**config.mk**
```make
export PLATFORM = asap7
export DESIGN_NAME = aes_req_arbiter_flat
export DESIGN_NICKNAME = d
export VERILOG_FILES = /design/src/rtl/aes_pkg.sv /design/src/rtl/aes_req_arbiter_if.sv /design/src/rtl/aes_req_arbiter_rr_arbiter.sv /design/src/rtl/aes_req_arbiter.sv /design/src/flat_wrapper.sv
export SDC_FILE = /design/constraint.sdc
export NUM_CORES = 1
export LEC_CHECK = 0
export ABC_AREA = 1
export BUFFER_PORTS_ARGS = -buffer_cell BUFx3_ASAP7_75t_R
export CAP_MARGIN = 20
export CORE_AREA = 1 1 48.5 48.7
export CORNER = WC
export DETAILED_ROUTE_END_ITERATION = 16
export DIE_AREA = 0 0 49.5 49.7
export MAX_ROUTING_LAYER = M5
export PLACE_DENSITY = 0.44
export SKIP_CTS_REPAIR_TIMING = 1
export SYNTH_ARGS = -nofsm -noshare
export SYNTH_HDL_FRONTEND = slang
export SYNTH_HIERARCHICAL = 1
export SYNTH_MINIMUM_KEEP_SIZE = 0
export SYNTH_SLANG_ARGS = --single-unit
export TNS_END_PERCENT = 10
```
**constraint.sdc**
```tcl
# times in ps, capacitances in fF
create_clock -name clk -period 1260 [get_ports clk]
set_input_delay 189 -clock clk [delete_from_list [all_inputs] [get_ports clk]]
set_output_delay 189 -clock clk [all_outputs]
set_load 5 [all_outputs]
```
**src/rtl/aes_pkg.sv**
```systemverilog
// ============================================================================
// Module      : aes_pkg
// Description : Shared widths, mode encodings and FSM state type for the
//               AES request arbiter slice.
// Revision    : 1.0 - initial release
// ============================================================================
`default_nettype none

package aes_pkg;

    localparam int AES_KEY_W = 256;
    localparam int AES_BLK_W = 128;

    localparam logic [1:0] MODE_AES128  = 2'b00;
    localparam logic [1:0] MODE_AES192  = 2'b01;
    localparam logic [1:0] MODE_AES256  = 2'b10;
    localparam logic [1:0] MODE_ILLEGAL = 2'b11;

    typedef enum logic [1:0] {
        ST_IDLE  = 2'd0,
        ST_START = 2'd1,
        ST_BUSY  = 2'd2,
        ST_RESP  = 2'd3
    } state_t;

endpackage

`default_nettype wire

```
**src/rtl/aes_req_arbiter_if.sv**
```systemverilog
// ============================================================================
// Module      : aes_req_arbiter_if
// Description : Requester, response and core-side bundle of the arbiter.
// Revision    : 1.0 - initial release
// ============================================================================
`default_nettype none

interface aes_req_arbiter_if #(
    parameter int NUM_REQ = 2
);
    import aes_pkg::*;

    localparam int IDW = $clog2(NUM_REQ);

    logic [NUM_REQ-1:0]                req_valid;
    logic [NUM_REQ-1:0]                req_ready;
    logic [NUM_REQ-1:0]                req_enc_dec;
    logic [NUM_REQ-1:0][1:0]           req_mode;
    logic [NUM_REQ-1:0][AES_KEY_W-1:0] req_key;
    logic [NUM_REQ-1:0][AES_BLK_W-1:0] req_data;

    logic                              rsp_valid;
    logic                              rsp_ready;
    logic [IDW-1:0]                    rsp_id;
    logic [AES_BLK_W-1:0]              rsp_data;
    logic                              rsp_err;

    logic                              core_start;
    logic                              core_enc_dec;
    logic [1:0]                        core_mode;
    logic [AES_KEY_W-1:0]              core_key;
    logic [AES_BLK_W-1:0]              core_data_in;
    logic                              core_done;
    logic [AES_BLK_W-1:0]              core_data_out;

    // Arbiter side
    modport slave (
        input  req_valid, req_enc_dec, req_mode, req_key, req_data,
        input  rsp_ready, core_done, core_data_out,
        output req_ready, rsp_valid, rsp_id, rsp_data, rsp_err,
        output core_start, core_enc_dec, core_mode, core_key, core_data_in
    );

    // Requesters, response consumer and core side
    modport master (
        output req_valid, req_enc_dec, req_mode, req_key, req_data,
        output rsp_ready, core_done, core_data_out,
        input  req_ready, rsp_valid, rsp_id, rsp_data, rsp_err,
        input  core_start, core_enc_dec, core_mode, core_key, core_data_in
    );

endinterface

`default_nettype wire

```
**src/rtl/aes_req_arbiter_rr_arbiter.sv**
```systemverilog
// ============================================================================
// Module      : rr_arbiter
// Description : Combinational round-robin picker; search starts at i_ptr.
// Revision    : 1.0 - initial release
// ============================================================================
`default_nettype none

module rr_arbiter #(
    parameter  int NUM_REQ = 2,
    localparam int IDW     = $clog2(NUM_REQ)
) (
    input  wire logic [NUM_REQ-1:0] i_req,
    input  wire logic [IDW-1:0]     i_ptr,
    output logic      [NUM_REQ-1:0] o_gnt,
    output logic      [IDW-1:0]     o_idx,
    output logic                    o_any
);

    int             w_pos;
    logic [IDW-1:0] w_sel;

    always_comb begin
        o_gnt = '0;
        o_idx = '0;
        o_any = 1'b0;
        w_pos = 0;
        w_sel = '0;
        for (int i = 0; i < NUM_REQ; i++) begin
            w_pos = int'(i_ptr) + i;
            if (w_pos >= NUM_REQ) begin
                w_pos = w_pos - NUM_REQ;
            end
            w_sel = IDW'(w_pos);
            if (!o_any && i_req[w_sel]) begin
                o_any        = 1'b1;
                o_gnt[w_sel] = 1'b1;
                o_idx        = w_sel;
            end
        end
    end

endmodule

`default_nettype wire

```
**src/rtl/aes_req_arbiter.sv**
```systemverilog
// ============================================================================
// Module      : aes_req_arbiter
// Description : Shares one AES core among NUM_REQ requesters, one job at a
//               time, with illegal-mode rejection and a completion watchdog.
// Revision    : 1.0 - initial release
// ============================================================================
`default_nettype none

module aes_req_arbiter
    import aes_pkg::*;
#(
    parameter int NUM_REQ = 2,
    parameter int TIMEOUT = 64
) (
    input  wire logic      clk,
    input  wire logic      reset,
    aes_req_arbiter_if.slave bus
);

    localparam int             IDW       = $clog2(NUM_REQ);
    localparam int             WDW       = $clog2(TIMEOUT + 1);
    localparam logic [WDW-1:0] C_TIMEOUT = WDW'(TIMEOUT);
    localparam logic [IDW-1:0] C_LAST_ID = IDW'(NUM_REQ - 1);

    state_t               r_state;
    logic [IDW-1:0]       r_rr_ptr;
    logic [IDW-1:0]       r_id;
    logic                 r_enc_dec;
    logic [1:0]           r_mode;
    logic [AES_KEY_W-1:0] r_key;
    logic [AES_BLK_W-1:0] r_data;
    logic                 r_core_start;
    logic [WDW-1:0]       r_wd;
    logic                 r_rsp_valid;
    logic                 r_rsp_err;
    logic [AES_BLK_W-1:0] r_rsp_data;

    logic [NUM_REQ-1:0]   w_gnt;
    logic [IDW-1:0]       w_gnt_idx;
    logic                 w_gnt_any;
    logic                 w_idle_open;
    logic                 w_hs;
    logic [WDW-1:0]       w_wd_next;
    logic [IDW-1:0]       w_ptr_next;

    rr_arbiter #(
        .NUM_REQ (NUM_REQ)
    ) u_rr_arbiter (
        .i_req   (bus.req_valid),
        .i_ptr   (r_rr_ptr),
        .o_gnt   (w_gnt),
        .o_idx   (w_gnt_idx),
        .o_any   (w_gnt_any)
    );

    // Grants are only offered while idle and out of reset; the handshake
    // completes in the same cycle the grant is shown.
    assign w_idle_open   = (r_state == ST_IDLE) && !reset;
    assign bus.req_ready = w_idle_open ? w_gnt : '0;
    assign w_hs          = w_idle_open && w_gnt_any;
    assign w_wd_next     = r_wd + 1'b1;
    assign w_ptr_next    = (r_id == C_LAST_ID) ? '0 : r_id + 1'b1;

    assign bus.rsp_valid    = r_rsp_valid;
    assign bus.rsp_id       = r_id;
    assign bus.rsp_data     = r_rsp_data;
    assign bus.rsp_err      = r_rsp_err;
    assign bus.core_start   = r_core_start;
    assign bus.core_enc_dec = r_enc_dec;
    assign bus.core_mode    = r_mode;
    assign bus.core_key     = r_key;
    assign bus.core_data_in = r_data;

    always_ff @(posedge clk) begin
        if (reset) begin
            r_state      <= ST_IDLE;
            r_rr_ptr     <= '0;
            r_id         <= '0;
            r_enc_dec    <= 1'b0;
            r_mode       <= '0;
            r_key        <= '0;
            r_data       <= '0;
            r_core_start <= 1'b0;
            r_wd         <= '0;
            r_rsp_valid  <= 1'b0;
            r_rsp_err    <= 1'b0;
            r_rsp_data   <= '0;
        end else begin
            r_core_start <= 1'b0;
            case (r_state)
                ST_IDLE: begin
                    if (w_hs) begin
                        r_id      <= w_gnt_idx;
                        r_enc_dec <= bus.req_enc_dec[w_gnt_idx];
                        r_mode    <= bus.req_mode[w_gnt_idx];
                        r_key     <= bus.req_key[w_gnt_idx];
                        r_data    <= bus.req_data[w_gnt_idx];
                        r_wd      <= '0;
                        if (bus.req_mode[w_gnt_idx] == MODE_ILLEGAL) begin
                            r_state     <= ST_RESP;
                            r_rsp_valid <= 1'b1;
                            r_rsp_err   <= 1'b1;
                            r_rsp_data  <= '0;
                        end else begin
                            r_state      <= ST_START;
                            r_core_start <= 1'b1;
                        end
                    end
                end
                ST_START: begin
                    // Watchdog counts the start cycle as cycle 1.
                    r_state <= ST_BUSY;
                    r_wd    <= w_wd_next;
                end
                ST_BUSY: begin
                    r_wd <= w_wd_next;
                    if (bus.core_done) begin
                        r_state     <= ST_RESP;
                        r_rsp_valid <= 1'b1;
                        r_rsp_err   <= 1'b0;
                        r_rsp_data  <= bus.core_data_out;
                    end else if (w_wd_next == C_TIMEOUT) begin
                        r_state     <= ST_RESP;
                        r_rsp_valid <= 1'b1;
                        r_rsp_err   <= 1'b1;
                        r_rsp_data  <= '0;
                    end
                end
                ST_RESP: begin
                    if (bus.rsp_ready) begin
                        r_state     <= ST_IDLE;
                        r_rsp_valid <= 1'b0;
                        r_rr_ptr    <= w_ptr_next;
                    end
                end
                default: begin
                    r_state <= ST_IDLE;
                end
            endcase
        end
    end

endmodule

`default_nettype wire

```
**src/flat_wrapper.sv**
```systemverilog
// flat-port wrapper written by rule: the top's interface ports become plain ports
module aes_req_arbiter_flat import aes_pkg::*;
#(
    parameter int NUM_REQ = 2,
    parameter int TIMEOUT = 64
)
  (clk, reset, bus_req_valid, bus_req_enc_dec, bus_req_mode, bus_req_key, bus_req_data, bus_rsp_ready, bus_core_done, bus_core_data_out, bus_req_ready, bus_rsp_valid, bus_rsp_id, bus_rsp_data, bus_rsp_err, bus_core_start, bus_core_enc_dec, bus_core_mode, bus_core_key, bus_core_data_in);
  aes_req_arbiter_if #(.NUM_REQ(NUM_REQ)) bus_i ();
  input  wire logic clk;
  input  wire logic reset;
  input wire logic [$bits(bus_i.req_valid)-1:0] bus_req_valid;
  input wire logic [$bits(bus_i.req_enc_dec)-1:0] bus_req_enc_dec;
  input wire logic [$bits(bus_i.req_mode)-1:0] bus_req_mode;
  input wire logic [$bits(bus_i.req_key)-1:0] bus_req_key;
  input wire logic [$bits(bus_i.req_data)-1:0] bus_req_data;
  input wire logic [$bits(bus_i.rsp_ready)-1:0] bus_rsp_ready;
  input wire logic [$bits(bus_i.core_done)-1:0] bus_core_done;
  input wire logic [$bits(bus_i.core_data_out)-1:0] bus_core_data_out;
  output wire logic [$bits(bus_i.req_ready)-1:0] bus_req_ready;
  output wire logic [$bits(bus_i.rsp_valid)-1:0] bus_rsp_valid;
  output wire logic [$bits(bus_i.rsp_id)-1:0] bus_rsp_id;
  output wire logic [$bits(bus_i.rsp_data)-1:0] bus_rsp_data;
  output wire logic [$bits(bus_i.rsp_err)-1:0] bus_rsp_err;
  output wire logic [$bits(bus_i.core_start)-1:0] bus_core_start;
  output wire logic [$bits(bus_i.core_enc_dec)-1:0] bus_core_enc_dec;
  output wire logic [$bits(bus_i.core_mode)-1:0] bus_core_mode;
  output wire logic [$bits(bus_i.core_key)-1:0] bus_core_key;
  output wire logic [$bits(bus_i.core_data_in)-1:0] bus_core_data_in;
  assign bus_i.req_valid = bus_req_valid;
  assign bus_i.req_enc_dec = bus_req_enc_dec;
  assign bus_i.req_mode = bus_req_mode;
  assign bus_i.req_key = bus_req_key;
  assign bus_i.req_data = bus_req_data;
  assign bus_i.rsp_ready = bus_rsp_ready;
  assign bus_i.core_done = bus_core_done;
  assign bus_i.core_data_out = bus_core_data_out;
  assign bus_req_ready = bus_i.req_ready;
  assign bus_rsp_valid = bus_i.rsp_valid;
  assign bus_rsp_id = bus_i.rsp_id;
  assign bus_rsp_data = bus_i.rsp_data;
  assign bus_rsp_err = bus_i.rsp_err;
  assign bus_core_start = bus_i.core_start;
  assign bus_core_enc_dec = bus_i.core_enc_dec;
  assign bus_core_mode = bus_i.core_mode;
  assign bus_core_key = bus_i.core_key;
  assign bus_core_data_in = bus_i.core_data_in;
  aes_req_arbiter #(.NUM_REQ(NUM_REQ), .TIMEOUT(TIMEOUT)) u_core (.clk(clk), .reset(reset), .bus(bus_i));
endmodule
```
After elaboration in Yosys (flattened, before gate mapping)
Index checks and enable logic that the tools add are counted.
{ "op_classes": {"addsub": 5, "n_lt_le_gt_ge": 7, "eq_ne": 9, "n_mux": 48, "n_bitwise": 3, "n_reduce_logical": 19} }
{ "ops": {"columns": ["op", "n"], "rows": [
  ["$mux W128", 6],
  ["$mux W256", 2],
  ["$pmux W128 S2", 1],
  ["$mux W1", 22],
  ["$mux W2", 10],
  ["$pmux W7 S2", 1],
  ["$pmux W2 S4", 1],
  ["$add A7 B1 Y7 const B", 1],
  ["$eq A7 B7 Y1 const B", 1],
  ["$mux W7", 1],
  ["$eq A2 B2 Y1 const B", 3],
  ["$lt A1 B2 Y1 const B", 3],
  ["$reduce_and A2 Y1", 3],
  ["$logic_and A1 B1 Y1", 5],
  ["$reduce_and A5 Y1", 1],
  ["$ne A2 B2 Y1 const B", 2],
  ["$reduce_and A4 Y1", 1],
  ["$reduce_bool A2 Y1", 2],
  ["$ne A3 B2 Y1 const B", 1],
  ["$pmux W1 S3", 1],
  ["$reduce_and A3 Y1", 1],
  ["$reduce_bool A3 Y1", 1],
  ["$reduce_or A3 Y1", 1],
  ["$add A1 B1 Y2 const B", 1],
  ["other kinds (14)", 19]
]} }
{ "totals": {"register_bits": 529, "output_inout_bits": 521, "elab_cells": 103} }

Logic depth before layout (Yosys ltp)
Gate-level depths: netlist (run 1).
{ "depth": {"ltp_word": 14, "depth_mapped": 12} }

Hierarchy
Netlist (run 1), hierarchy kept.
{ "by_module_without_submodules": {"columns": ["mod", "n_inst", "cells_per_inst", "area_per_inst_um2", "seq_area_each_um2"], "rows": [
  ["aes_req_arbiter", 1, 3712, 417.046, 154.256],
  ["rr_arbiter", 1, 7, 0.612, 0.000]
]} }

Worst setup path after synthesis (run 1)
No wires, ideal clock.
{ "synth_timing": {"kind": "input -> register", "startpoint": "in bus_req_valid[1]", "endpoint": "reg u_core.r_rsp_data[100] (netlist: u_core/bus.rsp_data[100])", "setup_ps": 29.9, "t_arrival_ps": 485.6, "required_ps": 1230.1, "setup_slack_ps": 744.5, "stages": 11, "n_path_buf": 3, "cell_sequence": "INVx2 -> AOI21x1 -> BUFx6f -> NAND2x1 -> OAI21x1 -> NAND2x1 -> AO21x2 -> BUFx6f -> BUFx6f -> OAI21x1 -> AOI21x1"} }
{ "synth_via": {"elab_chain_len": 11} }
{ "synth_rtl": {"columns": ["item", "line", "source"], "rows": [
  ["start, declared", "flat_wrapper.sv:11", "input wire logic [$bits(bus_i.req_valid)-1:0] bus_req_valid;"],
  ["$mux W1 (not written as such) (2 in a row)", "aes_req_arbiter_rr_arbiter.sv:34", "if (!o_any && i_req[w_sel]) begin"],
  ["$mux W1", "aes_req_arbiter_rr_arbiter.sv:34", null],
  ["$logic_not A1 Y1", "aes_req_arbiter_rr_arbiter.sv:34", null],
  ["$logic_and A1 B1 Y1", "aes_req_arbiter_rr_arbiter.sv:34", null],
  ["$mux W1 *", "aes_req_arbiter_rr_arbiter.sv:34", null],
  ["net u_core.w_gnt_idx", "aes_req_arbiter.sv:39", "logic [IDW-1:0] w_gnt_idx;"],
  ["$mux W2 (not written as such) * (2 in a row)", "aes_req_arbiter.sv:99", "if (bus.req_mode[w_gnt_idx] == MODE_ILLEGAL) begin"],
  ["$eq A2 B2 Y1 *", "aes_req_arbiter.sv:99", null],
  ["$ne A2 B2 Y1 (no source line) *", null, null],
  ["$reduce_and A4 Y1 (no source line) *", null, null],
  ["end signal, assigned", "aes_req_arbiter.sv:121", "r_rsp_data <= bus.core_data_out;"],
  ["end, declared", "aes_req_arbiter.sv:36", "logic [AES_BLK_W-1:0] r_rsp_data;"]
]} }
The timed path passes the listed nets; every way through them passes the cells marked *. The select of a mux whose other input is x is not followed.
A chain may end at the register's enable or synchronous reset.

Worst setup path after layout (run 1)
{ "layout_timing": {"startpoint": "reg u_core.r_rr_ptr", "endpoint": "reg u_core.r_data[11] (netlist: u_core/bus.core_data_in[11])"} }
{ "layout_via": {"elab_chain_len": 10} }
{ "layout_rtl": {"columns": ["item", "line", "source"], "rows": [
  ["start, declared", "aes_req_arbiter.sv:26", "logic [IDW-1:0] r_rr_ptr;"],
  ["start signal, assigned", "aes_req_arbiter.sv:133", "r_rr_ptr <= w_ptr_next;"],
  ["$ge A1 B2 Y1 / $sub A1 B1 Y1 (equally long branches)", "aes_req_arbiter_rr_arbiter.sv:30, aes_req_arbiter_rr_arbiter.sv:31", null],
  ["$mux W1", "aes_req_arbiter_rr_arbiter.sv:30", "if (w_pos >= NUM_REQ) begin"],
  ["$mux W1 (not written as such) (2 in a row)", "aes_req_arbiter_rr_arbiter.sv:34", null],
  ["$mux W1", "aes_req_arbiter_rr_arbiter.sv:34", null],
  ["$logic_not A1 Y1", "aes_req_arbiter_rr_arbiter.sv:34", null],
  ["$logic_and A1 B1 Y1", "aes_req_arbiter_rr_arbiter.sv:34", null],
  ["$mux W1 *", "aes_req_arbiter_rr_arbiter.sv:34", null],
  ["net u_core.w_gnt_idx", "aes_req_arbiter.sv:39", null],
  ["$mux W128 (not written as such) * (2 in a row)", "aes_req_arbiter.sv:97", "r_data <= bus.req_data[w_gnt_idx];"],
  ["end signal, assigned", "aes_req_arbiter.sv:97", null],
  ["end, declared", "aes_req_arbiter.sv:31", "logic [AES_BLK_W-1:0] r_data;"]
]} }
Marked as above.

==> results of run 1 <==
-- per-layer routing --
layer / vias up / wire length [um]
M1: 13940 / -
M2: 18130 / 7111
M3: 2215 / 7477
M4: 868 / 2758
M5: 0 / 1644
M6: 0 / 0
M7: - / 0
-- cell type report --
| cell class | count | area, um^2 |
|---|---|---|
| Tap cell | 441 | 12.86 |
| Clock inverter | 7 | 1.487 |
| Inverter | 926 | 40.62 |
| Clock buffer | 60 | 19.95 |
| Multi-Input combinational cell | 1989 | 199.4 |
| Fill cell | 10490 | 1696 |
| Sequential cell | 529 | 154.3 |
| Timing Repair Buffer | 1482 | 130.9 |
-- sequential cells by signal, summed over array words and instances (netlist names), 2 cells and up --
name	count
u_core/bus.core_mode	2
u_core/r_wd	7
u_core/bus.core_key	256
u_core/bus.rsp_data	128
u_core/bus.core_data_in	128
u_core/r_state	2
-- worst paths after layout --
check	from	to	slack [ps]	cells past startpoint
setup / recovery	u_core/r_rr_ptr	u_core/bus.core_data_in[11]	513	10
hold / removal	u_core/bus.rsp_err	u_core/bus.rsp_err	81	1
setup reg to reg	u_core/r_rr_ptr	u_core/bus.core_data_in[11]	513	10
hold reg to reg	u_core/bus.rsp_err	u_core/bus.rsp_err	81	1
-- cell usage after synthesis --
cell	count
AOI221x1	1
OA21x2	386
NAND3x1	2
AOI211x1	2
AO21x1	390
BUFx3	58
DFFHQNx1	529
NOR2x1	10
NAND2x1	521
BUFx6f	26
AND3x1	7
NAND2x2	2
OR3x1	3
AOI21x1	520
OA211x2	2
BUFx2	177
BUFx4f	14
OR2x2	2
INVx2	4
AO21x2	2
INVx1	922
AND2x2	3
AO22x1	3
OAI21x1	133
-- stage by stage --
step / cells / utilization
5_1_grt: 5434 / 0.2480
6_report: 5434 / 0.2480
4_1_cts: 5434 / 0.2480
3_5_place_dp: 5367 / 0.2385
2_1_floorplan: 3719 / -
3_3_place_gp: 5367 / 0.2385
-- report_power, final --
| part | leakage [uW] | switching [uW] | internal, uW |
|---|---|---|---|
| Combinational | 5.56 | 293 | 193 |
| Clock | 0.456 | 161 | 279 |
| Sequential | 1.43 | 24.9 | 473 |
-- kinds of logic after synthesis --
group	Yosys count
AOI/OAI and AO/OA	1439
DFF	529
buffers and inverters	1201
and+or+nand+nor	550
==> results.sh, run 1 <==
export IMPL_outcome="finished clean"
export IMPL_fin_area_um2=559.5
export IMPL_most_common_library_cell_in_the_layout_ignoring_fill_and_taps="BUFx3"
export IMPL_cts_htree_levels=2
export IMPL_core_area_um2=2256
export IMPL_gr_max_usage_layer="M2"
export IMPL_cellLeakagePower_uw=7.439
export IMPL_groute_layer_m4_usage=0.06526
export IMPL_gr_total_overflow=0
export IMPL_detailedPlace_worstSlack_ps=449.5
export IMPL_floorplan_rows=176
export IMPL_netlist_top_cell_by_area="DFFHQNx1"
export IMPL_design_portCount=1429
export IMPL_timing_max_cap_violations=0
export IMPL_path_class="reg2reg"
export IMPL_clock_sinks=529
export IMPL_wl_um=18990
export IMPL_synth_compound_gate_area_share=0.3617
export IMPL_antenna_cells_inserted=0
export IMPL_fin_setup_tns_ps=0
export IMPL_drt_first_iter_violations=384
export IMPL_start_util=0.1852
export IMPL_floorplan_die_height_um=49.70
export IMPL_ctsLongestPathBuffers=3
export IMPL_residual_antenna_violating_net_count_after_detailed_routing=0
export IMPL_setup_ws_ps=513.1
export IMPL_largest_net_degree_at_the_start_of_global_routing=90
export IMPL_ys_warn_count=34
export IMPL_yosysTopAreaCellShare=0.3693
export IMPL_max_slew_worst_pin_slew_ps=299.8
export IMPL_fmax_mhz=1339
export IMPL_synth_distinct_cells=24
export IMPL_io_buffer_count=1428
export IMPL_yosys_register_bits=529
export IMPL_worst_endpoint_arrival_ps=836
export IMPL_synth_adder_area_share=0
export IMPL_critical_path_slowest_cell="BUFx5"
export IMPL_routed_via_count=35140
export IMPL_place_area_um2=538.0
export IMPL_numCtsBuffers=38
export IMPL_detailed_place_hpwl_um=15720
export IMPL_tritoncts_clock_tree="done"
export IMPL_worstPathRequired_ps=1349
export IMPL_slew_viol_final=0
export IMPL_clk_pin_slew_worst_paths_ps=19
export IMPL_syn_mean_instance_area_um2=0.1123
export IMPL_die_area_um2=2460
export IMPL_end_kind="flop"
export IMPL_critPathMostFrequentCell="BUFx6f"
export IMPL_cts_root_buf="BUFx16f"
export IMPL_vias_per_cell=6.467
export IMPL_grt_usage=0.1160
export IMPL_timing_final_crit_share=0.5928
export IMPL_final_nets=5874
export IMPL_die_w_um=49.50
export IMPL_synthesis_area_um2=417.7
export IMPL_worst_path_top_cell_family_by_delay="buffers and inverters"
export IMPL_sequential_to_total_area_share_from_yosys_stat=0.3693
export IMPL_cp_start_kind="flop"
export IMPL_layout_min_cycle_time_ps=746.9
export IMPL_setup_viol=0
export IMPL_mappedNetlistNets=4627
export IMPL_last_weighted_congestion_value_of_the_routability_driven_placer=0.6517
export IMPL_post_layout_total_power_uw=1432
export IMPL_max_slew_margin_rel=0.06306
export IMPL_avgRoutedWirePerCell_um=3.495
export IMPL_post_synth_xor_area_fraction=0
export IMPL_area_delta_synth_final_pct=33.96
export IMPL_grt_setup_unrepaired="no"
export IMPL_critPathMaxStageDelay_ps=117
export IMPL_layout_common_cells="BUFx3, INVx1, DFFHQNx1"
export IMPL_syn_instance_count=3719
export IMPL_synth_comb_area_leader="compound AO/OA/AOI/OAI gates"
export IMPL_timing_critical_path_cells="INVx1 -> INVx1 -> AOI21x1 -> BUFx6f -> BUFx5 -> BUFx6f -> BUFx6f -> NAND2x1 -> OA21x2 -> AOI21x1"
export IMPL_critical_path_peak_fanout=73
export IMPL_holdWs_ps=80.84
export IMPL_synth_top_cells_by_area="DFFHQNx1, AOI21x1, NAND2x1, INVx1, OA21x2"
export IMPL_critPathBufInv=6
export IMPL_finalClockSkew_ps=13.08
export IMPL_worst_supply_voltage_drop_on_vdd_mv=0.9040
export IMPL_grt_util_m3=0.1510
export IMPL_power_density_nw_per_um2=2559
export IMPL_first_global_vias=33510
export IMPL_post_synth_and_or_nand_nor_area_fraction=0.1158
export IMPL_drive_gt1_frac=0.3905
export IMPL_drt_first_pass_iters=4
export IMPL_finalHoldViolations=0
export IMPL_worstSkewPairLatency_ps=123
export IMPL_grt_first_pass_wirelength_um=25400
export IMPL_drcViolationCount=0
export IMPL_timing_hold_worst_class="reg2reg"
export IMPL_grt_use_m2=0.1849
Note: power is estimated with default switching activity, not from simulation.
==> run 2, diff against run 1 <==
--- a/config.mk
+++ b/config.mk
@@ -8,12 +8,12 @@
 export ABC_AREA = 1
 export BUFFER_PORTS_ARGS = -buffer_cell BUFx3_ASAP7_75t_R
 export CAP_MARGIN = 20
-export CORE_AREA = 1 1 48.5 48.7
+export CORE_AREA = 1 1 47.2 47.4
 export CORNER = WC
 export DETAILED_ROUTE_END_ITERATION = 16
-export DIE_AREA = 0 0 49.5 49.7
+export DIE_AREA = 0 0 48.2 48.4
 export MAX_ROUTING_LAYER = M5
-export PLACE_DENSITY = 0.44
+export PLACE_DENSITY = 0.46
 export SKIP_CTS_REPAIR_TIMING = 1
 export SYNTH_ARGS = -nofsm -noshare
 export SYNTH_HDL_FRONTEND = slang
==> constraint.sdc (replaced) <==
# times in ps, capacitances in fF
create_clock -name clk -period 640 [get_ports clk]
set_input_delay 96 -clock clk [delete_from_list [all_inputs] [get_ports clk]]
set_output_delay 96 -clock clk [all_outputs]
set_load 5 [all_outputs]
==> run 2 against run 1 <==
Compared with the run above: core utilization increased by 1.8 points; register-to-register slack got worse by 480 ps; maximum frequency increased by 23%; setup slack got worse by 480 ps; combinational power increased by 100%; routed wire length decreased by 2.6%; critical path depth decreased by 2; design area increased by 1.5%; first-iteration DRC count increased by 4.4%; critical endpoint is now u_core/bus.core_key[44]; largest cell class unchanged; largest power group is now combinational cells.
==> results.sh, run 2 (synthesized netlist as in run 1, its figures left out) <==
export IMPL_layout_min_cycle_time_ps=607.9
export IMPL_most_common_library_cell_in_the_layout_ignoring_fill_and_taps="BUFx3"
export IMPL_fin_area_um2=568.1
export IMPL_outcome="finished clean"
export IMPL_vias_per_cell=6.421
export IMPL_power_frac_clock=0.297
export IMPL_share_seq_of_total_power=0.351
export IMPL_start_util=0.1959
export IMPL_comb_power_share=0.352
export IMPL_die_w_um=48.20
export IMPL_layout_filler_cells=10020
export IMPL_worstPathRequired_ps=733
export IMPL_die_area_um2=2333
export IMPL_worst_endpoint_arrival_ps=701
export IMPL_final_nets=5993
export IMPL_m3_wirelength_um=7164
export IMPL_min_delay_path_depth=3
export IMPL_timing_max_cap_violations=0
export IMPL_area_delta_synth_final_pct=36.03
export IMPL_layout_common_cells="BUFx3, INVx1, DFFHQNx1"
export IMPL_routed_via_count=35570
export IMPL_clk_pin_slew_worst_paths_ps=21
export IMPL_cp_start_kind="flop"
export IMPL_grt_util_m3=0.1509
export IMPL_end_kind="flop"
export IMPL_layout_cells_non_filler=5540
export IMPL_timing_hold_worst_class="in2reg"
export IMPL_timing_reg2reg_worst_path_depth=8
export IMPL_cellInternalPower_uw=1843
export IMPL_drive_gt1_frac=0.4047
export IMPL_power_net_switching_uw=947.4
export IMPL_grt_use_m2=0.1922
export IMPL_cts_htree_levels=2
export IMPL_gr_total_overflow=0
export IMPL_first_global_vias=33520
export IMPL_worst_supply_voltage_drop_on_vdd_mv=2.132
export IMPL_dp_cells=5396
export IMPL_residual_antenna_violating_net_count_after_detailed_routing=0
export IMPL_grt_first_pass_wirelength_um=24740
export IMPL_detailed_place_hpwl_um=15410
export IMPL_floorplan_die_height_um=48.40
export IMPL_tritoncts_clock_tree="done"
export IMPL_cellLeakagePower_uw=7.588
export IMPL_max_slew_worst_pin_slew_ps=312.2
export IMPL_grt_usage=0.1186
export IMPL_clock_sinks=529
export IMPL_slew_viol_final=0
export IMPL_largest_reg_flops=256
export IMPL_cts_root_buf="BUFx16f"
export IMPL_switching_share=0.3386
export IMPL_fmax_mhz=1645
export IMPL_wl_um=18490
export IMPL_worstSkewPairLatency_ps=122
export IMPL_timing_final_crit_share=0.9499
export IMPL_design_portCount=1429
export IMPL_post_layout_total_power_uw=2798
export IMPL_max_slew_margin_rel=0.02451
export IMPL_antenna_cells_inserted=0
export IMPL_groute_layer_m4_usage=0.06309
export IMPL_grt_setup_unrepaired="no"
export IMPL_io_buffer_count=1428
export IMPL_place_area_um2=542.2
export IMPL_setup_viol=0
export IMPL_post_route_utilization=0.2665
export IMPL_avgRoutedWirePerCell_um=3.338
export IMPL_power_density_nw_per_um2=4924
export IMPL_floorplan_rows=171
export IMPL_routed_wl_m4_um=2595
export IMPL_finalHoldViolations=0
export IMPL_ctsLongestPathBuffers=3
export IMPL_fin_setup_tns_ps=0
export IMPL_numCtsBuffers=37
export IMPL_critical_path_peak_fanout=92
export IMPL_largest_net_degree_at_the_start_of_global_routing=93
export IMPL_drt_first_iter_violations=401
export IMPL_drt_first_pass_iters=5
export IMPL_path_class="reg2reg"
export IMPL_m2_wirelength_um=6983
export IMPL_last_weighted_congestion_value_of_the_routability_driven_placer=0.6652
export IMPL_drcViolationCount=0
export IMPL_gr_max_usage_layer="M2"
export IMPL_core_area_um2=2132
export IMPL_finalClockSkew_ps=12.64
==> run 2: cell types whose count changed in the layout (fill, tap and decap cells not counted) <==
cell and change:
CKINVDCx12 +1, CKINVDCx5p33 -1, INVx6 +1, INVx8 -1, BUFx3 +3, BUFx6f +19
BUFx2 +100, BUFx10 -7, BUFx4f +4, INVx3 +1, BUFx24 -1
==> run 2: stage by stage <==
stage	hold slack, ps	setup WS [ps]
after floorplan	75.44	206.9
after global placement	77.91	43.12
after detailed placement	79.29	45.36
after CTS	-20.26	29.41
after global routing	0.008576	9.504
final	9.681	32.06
==> run 2: final cells by class <==
type	instances	area, um^2	area share
multi-input combinational	1989	199.4	0.3511
sequential	529	154.3	0.2715
timing repair buffer	1602	141.0	0.2483
inverter	926	40.62	0.07150
clock buffer	58	18.69	0.03290
tap	428	12.48	0.02197
clock inverter	8	1.589	0.002797
==> run 2: worst max-delay path: stages, from the launching register on <==
cell and delay (ps):
DFFHQNx1 85, INVx1 30, INVx1 19, AOI21x1 57
BUFx6f 72, BUFx6f 101, NAND2x1 31, OA21x2 41
AOI21x1 19
==> run 2: worst paths after layout <==
path | slack (ps) | to | start
setup reg to reg | 32 | u_core/bus.core_key[44] | u_core/r_rr_ptr
hold / removal | 10 | u_core/bus.rsp_data[96] | bus_core_data_out[96]
hold reg to reg | 79 | u_core/bus.rsp_err | u_core/bus.rsp_err
setup / recovery | 32 | u_core/bus.core_key[44] | u_core/r_rr_ptr
==> run 2: power groups by stage <==
stage               Sequential, uW  Combinational [uW]  Clock [uW]
global placement              1010                 987           0
CTS                            981                 988         844
floorplan                      997                 662           0
detailed placement            1010                 986           0
finish                         982                 985         831
global route                   986                1030         869
==> run 2: metal layers <==
metal,part of all wire,vias to the layer above
M6,0,0
M5,0.095,0
M7,0,-
M1,-,14170
M3,0.39,2328
M2,0.38,18180
M4,0.14,891
